===== src/rtl/fetch_instr_queue_pkg.sv =====
// Shared types and constants for the fetch instruction queue.
//
// FIQ_ADDR_WIDTH  : width of pc and prediction fields
// FIQ_INSTR_WIDTH : width of one instruction word
// fetch_entry_t   : one buffered fetch slot {pc, instr, guesses_branch, prediction}
// popcount2       : number of set bits in a two-bit slot-valid vector
package fetch_instr_queue_pkg;

    localparam int FIQ_ADDR_WIDTH  = 32;
    localparam int FIQ_INSTR_WIDTH = 32;

    typedef struct packed {
        logic [FIQ_ADDR_WIDTH-1:0]  pc;
        logic [FIQ_INSTR_WIDTH-1:0] instr;
        logic                       guesses_branch;
        logic [FIQ_ADDR_WIDTH-1:0]  prediction;
    } fetch_entry_t;

    function automatic logic [1:0] popcount2(input logic [1:0] v);
        return {1'b0, v[0]} + {1'b0, v[1]};
    endfunction

endpackage


===== src/rtl/fetch_instr_queue_ptr_ctrl.sv =====
// Pointer / occupancy bookkeeping for the fetch instruction queue.
//
// clk, reset : clock, synchronous active-high reset
// flush      : return head, tail and count to zero next cycle
// enq_n      : entries written this cycle (0..2), already gated by stall/flush
// deq_n      : entries consumed this cycle (0..2), already gated by flush
// head, tail : read / write indices, wrap modulo DEPTH
// count      : registered entry count
// stall      : fewer than two free entries remain
// out_valid  : bit0 = at least one entry, bit1 = at least two entries
module fiq_ptr_ctrl #(
    parameter int DEPTH = 8,
    parameter int PW    = $clog2(DEPTH),
    parameter int CW    = $clog2(DEPTH) + 1
) (
    input  logic          clk,
    input  logic          reset,
    input  logic          flush,
    input  logic [1:0]    enq_n,
    input  logic [1:0]    deq_n,
    output logic [PW-1:0] head,
    output logic [PW-1:0] tail,
    output logic [CW-1:0] count,
    output logic          stall,
    output logic [1:0]    out_valid
);

    localparam logic [CW-1:0] DEPTH_C = CW'(DEPTH);

    // Derived only from registered count, so decode readiness never
    // reaches fetch combinationally.
    assign stall     = (DEPTH_C - count) < CW'(2);
    assign out_valid = {count >= CW'(2), count != '0};

    always_ff @(posedge clk) begin
        if (reset || flush) begin
            head  <= '0;
            tail  <= '0;
            count <= '0;
        end else begin
            head  <= head + PW'(deq_n);
            tail  <= tail + PW'(enq_n);
            count <= count + CW'(enq_n) - CW'(deq_n);
        end
    end

    a_count_bound: assert property (@(posedge clk) disable iff (reset)
        count <= DEPTH_C);
    a_no_underflow: assert property (@(posedge clk) disable iff (reset)
        CW'(deq_n) <= count);
    a_no_overflow: assert property (@(posedge clk) disable iff (reset)
        (count + CW'(enq_n) - CW'(deq_n)) <= DEPTH_C);
    // Entries occupy head..tail-1 contiguously, which is what keeps order.
    a_ptr_consistent: assert property (@(posedge clk) disable iff (reset)
        tail == head + count[PW-1:0]);

endmodule


===== src/rtl/fetch_instr_queue.sv =====
// Two-wide in-order queue between fetch and decode.
//
// clk, reset          : clock, synchronous active-high reset
// flush               : drop queued and incoming slots (branch redirect)
// in_valid            : per-slot valid from fetch, bit0 = older slot
// in_pc/instr/guess/pred{0,1} : fetch slot fields
// stall_out           : fewer than two free entries; fetch holds its slots
// dec_ready           : decode takes every valid out slot this cycle
// out_valid           : bit0 = head valid, bit1 = head+1 valid
// out_pc/instr/guess/pred{0,1} : entry at head / head+1
// occupancy           : registered entry count
module fetch_instr_queue
    import fetch_instr_queue_pkg::*;
#(
    parameter int DEPTH      = 8,
    parameter int ADDR_WIDTH = FIQ_ADDR_WIDTH
) (
    input  logic                    clk,
    input  logic                    reset,
    input  logic                    flush,
    input  logic [1:0]              in_valid,
    input  logic [ADDR_WIDTH-1:0]   in_pc0,
    input  logic [ADDR_WIDTH-1:0]   in_pc1,
    input  logic [31:0]             in_instr0,
    input  logic [31:0]             in_instr1,
    input  logic                    in_guess0,
    input  logic                    in_guess1,
    input  logic [ADDR_WIDTH-1:0]   in_pred0,
    input  logic [ADDR_WIDTH-1:0]   in_pred1,
    output logic                    stall_out,
    input  logic                    dec_ready,
    output logic [1:0]              out_valid,
    output logic [ADDR_WIDTH-1:0]   out_pc0,
    output logic [ADDR_WIDTH-1:0]   out_pc1,
    output logic [31:0]             out_instr0,
    output logic [31:0]             out_instr1,
    output logic                    out_guess0,
    output logic                    out_guess1,
    output logic [ADDR_WIDTH-1:0]   out_pred0,
    output logic [ADDR_WIDTH-1:0]   out_pred1,
    output logic [$clog2(DEPTH):0]  occupancy
);

    localparam int PW = $clog2(DEPTH);
    localparam int CW = PW + 1;

    logic [PW-1:0] head;
    logic [PW-1:0] tail;
    logic [PW-1:0] head_p1;
    logic [PW-1:0] tail_p1;
    logic [CW-1:0] count;
    logic          stall;
    logic [1:0]    valid;
    logic [1:0]    enq_n;
    logic [1:0]    deq_n;

    fetch_entry_t mem [DEPTH];
    fetch_entry_t slot0;
    fetch_entry_t slot1;
    fetch_entry_t wr_first;
    fetch_entry_t rd0;
    fetch_entry_t rd1;

    fiq_ptr_ctrl #(.DEPTH(DEPTH), .PW(PW), .CW(CW)) u_ptr (
        .clk       (clk),
        .reset     (reset),
        .flush     (flush),
        .enq_n     (enq_n),
        .deq_n     (deq_n),
        .head      (head),
        .tail      (tail),
        .count     (count),
        .stall     (stall),
        .out_valid (valid)
    );

    assign slot0 = '{pc: in_pc0, instr: in_instr0, guesses_branch: in_guess0, prediction: in_pred0};
    assign slot1 = '{pc: in_pc1, instr: in_instr1, guesses_branch: in_guess1, prediction: in_pred1};

    // A lone slot1 is compacted down to the tail position.
    assign wr_first = in_valid[0] ? slot0 : slot1;

    assign head_p1 = head + PW'(1);
    assign tail_p1 = tail + PW'(1);

    // Enqueue uses the stall seen before this cycle's dequeue.
    always_comb begin
        enq_n = 2'd0;
        if (!stall && !flush) begin
            enq_n = popcount2(in_valid);
        end
    end

    always_comb begin
        deq_n = 2'd0;
        if (dec_ready && !flush) begin
            deq_n = popcount2(valid);
        end
    end

    always_ff @(posedge clk) begin
        if (reset) begin
            for (int i = 0; i < DEPTH; i++) begin
                mem[i] <= '0;
            end
        end else begin
            if (enq_n != 2'd0) begin
                mem[tail] <= wr_first;
            end
            if (enq_n == 2'd2) begin
                mem[tail_p1] <= slot1;
            end
        end
    end

    assign rd0 = mem[head];
    assign rd1 = mem[head_p1];

    assign out_valid  = valid;
    assign stall_out  = stall;
    assign occupancy  = count;
    assign out_pc0    = rd0.pc;
    assign out_pc1    = rd1.pc;
    assign out_instr0 = rd0.instr;
    assign out_instr1 = rd1.instr;
    assign out_guess0 = rd0.guesses_branch;
    assign out_guess1 = rd1.guesses_branch;
    assign out_pred0  = rd0.prediction;
    assign out_pred1  = rd1.prediction;

endmodule


===== config.mk =====
export PLATFORM = asap7
export DESIGN_NAME = fetch_instr_queue
export DESIGN_NICKNAME = d
export VERILOG_FILES = /design/src/rtl/fetch_instr_queue_pkg.sv /design/src/rtl/fetch_instr_queue_ptr_ctrl.sv /design/src/rtl/fetch_instr_queue.sv
export SDC_FILE = /design/constraint.sdc
export NUM_CORES = 2
export LEC_CHECK = 0
export ABC_AREA = 1
export ABC_CLOCK_PERIOD_IN_PS = 680
export BUFFER_PORTS_ARGS = -buffer_cell BUFx4_ASAP7_75t_R
export CORE_MARGIN = 1
export CORE_UTILIZATION = 40
export CORNER = WC
export DETAILED_ROUTE_END_ITERATION = 12
export PLACE_DENSITY = 0.59
export SYNTH_ARGS = -nofsm -noshare
export SYNTH_HDL_FRONTEND = slang
export SYNTH_SLANG_ARGS = --single-unit

===== constraint.sdc =====
# times in ps, capacitances in fF
create_clock -name clk -period 680 [get_ports clk]
set_clock_uncertainty 20 [all_clocks]
set_input_delay 0 -clock clk [delete_from_list [all_inputs] [get_ports clk]]
set_output_delay 0 -clock clk [all_outputs]
set_load 2 [all_outputs]

==> flow_metrics.tcl <==
set metrics [dict create \
    root_buffer "BUFx16f" \
    grt_pass1_wl_mm 46.9 \
    gp_congestion 0.585 \
    syn_nets 8909 \
    ant_nets 0 \
    grt_max_degree 82 \
    maxSlewViolCount 0 \
    post-route-util 0.444 \
    dr.pass1.iters 7 \
    ys_ff_latch 786 \
    yosys_warnings 1 \
    place_area_um2 1110 \
    reg2reg_slack_ps 10 \
    fin_area_um2 1180 \
    cts.clk_slew.worst_paths_ps 23 \
    period_minus_slack_ps 670 \
    cts_buffers 53 \
    synth_cells 8705 \
    cp-start-kind "register" \
    preCtsSetupSlack_ps 40.7 \
    syn-cell-area_um2 1070 \
    syn_area_per_cell_um2 0.123 \
    vias 82100 \
    cts.sinks 786 \
    async_reset_ff_frac 0 \
    hold_path.class "primary input to register" \
    rsz0062_at_grt "true" \
    irDropWorstVdd_mv 2.29 \
    cts-htree-levels 2 \
    max_slew.worst_pin.slew_ps 281 \
    remaining_drc_errors 0 \
    drive_gt1_frac 0.225 \
    finalSetupViolations 0 \
    vias_per_cell 8.31 \
    wl_per_cell_um 3.38 \
    ios 401 \
    maxSlewHeadroom 0.122 \
    grtUsageTotal 0.132 \
    dp_hpwl_mm 21.6 \
    p_per_area_nw_per_um2 2460 \
    nNetsFinal 9460 \
    required_ps 782 \
    die_w_um 53.8 \
    cts.path.max_buffers 3 \
    worst_path_largest_cell_delay_ps 92 \
    tns_ps 0 \
    fin_cells 9870 \
    syn2layout_area_growth_pct 10.5 \
    path_class "register to register" \
    worstPathArrival_ps 771 \
    fmax_mhz 1490 \
    crit_top_cell "BUFx2" \
    worst-path-max-fanout 24 \
    diodes 0 \
    whs_path_depth 7 \
    end_kind "register" \
    p_leak_nw 14500 \
    drv_cap 0 \
    die_height_um 53.8 \
    grt_pass1_vias 72900 \
    start_util 0.402 \
    crit_chain "BUFx2, NAND2x1, NAND2x1, AOI21x1, NAND3x2, BUFx2, BUFx3, BUFx5, NOR3x1, NOR2x1, BUFx2, NAND2x1, BUFx2" \
    cts_tree "done" \
    port_buffers 400 \
    r2r_cells 13 \
    dieArea_um2 2890 \
    slowest_stage "DFFHQNx1" \
    worst_slack_ps 10.4 \
    rows 191 \
    yosys.cell_types.count 32 \
    timing.final.hold_violations 0 \
    wirelength_mm 33.3 \
    yosysSeqAreaShare 0.214 \
    fin_crit_sh 0.985 \
    overflow 0 \
    dp.cells 9247 \
    clk-insertion-delay-late_ps 134 \
    synth-main-ff-cell "DFFHQNx1" \
    drt_iter0_drc 1280 \
    outcome "finished clean" \
    core_um2 2670 \
]
[critical path, delay by kind of cell (launching register included)]
kind | cells | cell delay, ps
compound gates | 1 | 39
flops | 1 | 92
simple gates | 6 | 203
buf+inv | 6 | 283
[per-layer routing]
layer	up-vias	routed length [µm]	global-route usage
M1	29700	-	-
M2	46200	12700	0.316
M3	5587	16500	0.279
M4	548	3490	0.0257
M5	4	671	0.0180
M6	0	4	0
M7	-	0	0
[synth_stat cells, types with 47 or more instances]
library cell  count  area [µm²]
AND3x1           63        5.51
OA211x2         145        16.9
NAND3x1         768         123
AO21x1          671        58.7
DFFHQNx1        786         229
AOI21x1          64        7.46
BUFx3            58        5.07
NAND2x1        1300         114
OA21x2          330        33.7
BUFx6f           47        6.85
NOR2x1          858        75.1
INVx1           902        39.5
AO22x1           95        12.5
BUFx2           777        56.6
NOR3x1         1553         249
[state kept, by name, indices dropped and copies added (netlist names)]
| signal | count |
|---|---|
| mem | 776 |
| u_ptr.count | 4 |
| u_ptr.head | 3 |
| u_ptr.tail | 3 |
[cells by family (layout without fill, tap and decap cells)]
group | Yosys count | count (layout) | synth area share
flip-flops | 786 | 786 | 0.214
buffers and inverters | 1807 | 2397 | 0.103
AO/OA/AOI/OAI | 1438 | 1438 | 0.138
adder cells (fa/ha/maj) | 4 | 4 | 0.000762
AND/OR/NAND/NOR | 4670 | 4670 | 0.544
[timing repair]
item,4_1_cts,5_1_grt
setup endpoints to repair,193,122
gates cloned,0,8
pin swaps,5,8
setup buffers,11,10
gates resized for setup,80,43
hold endpoints to repair,786,0
hold buffers,502,0
[area by class of cell]
cell class / count / area [µm²]
Fill cell: 13100 / 1480
Clock buffer: 87 / 28.6
Clock inverter: 7 / 0.612
Tap cell: 575 / 16.8
Sequential cell: 786 / 229
Timing Repair Buffer: 1398 / 136
Inverter: 905 / 40.6
Multi-Input combinational cell: 6112 / 733
[per-stage QoR]
| stage | hold WS [ps] | power [mW] |
|---|---|---|
| after floorplan | 9.98 | 1.59 |
| after global placement | 64.9 | 1.74 |
| after detailed placement | 64.3 | 1.74 |
| after CTS | 0.432 | 2.91 |
| after global routing | 11.3 | 2.97 |
| final | 18.9 | 2.92 |
[where the power goes]
part,total [mW],internal (mW),switching [mW]
sequential,1.13,1.12,0.0138
combinational,0.607,0.210,0.386
clock,1.18,0.735,0.442
total,2.92,2.06,0.841
[cell usage in the layout, fill, tap and decap left out, types with 21 or more instances in the layout]
cell type	n
AND3x1	63
AND4x1	32
AO21x1	671
AO22x1	94
AOI21x1	64
AOI22x1	39
BUFx2	669
BUFx24	57
BUFx3	89
BUFx4	395
BUFx4f	23
BUFx5	58
BUFx6f	153
DFFHQNx1	783
INVx1	888
NAND2x1	1299
NAND2x2	21
NAND3x1	766
NOR2x1	854
NOR3x1	1553
OA211x2	145
OA21x2	330
OA22x2	39
OAI21x1	41
OR3x1	37
[worst paths after layout]
check / startpoint / to
setup reg to reg: u_ptr.count[0] / mem[6][48]
setup / recovery: u_ptr.count[0] / mem[6][48]
hold reg to reg: mem[1][2] / mem[1][2]
hold / removal: in_pred0[28] / mem[4][28]
Note: power is estimated with default switching activity, not from simulation.
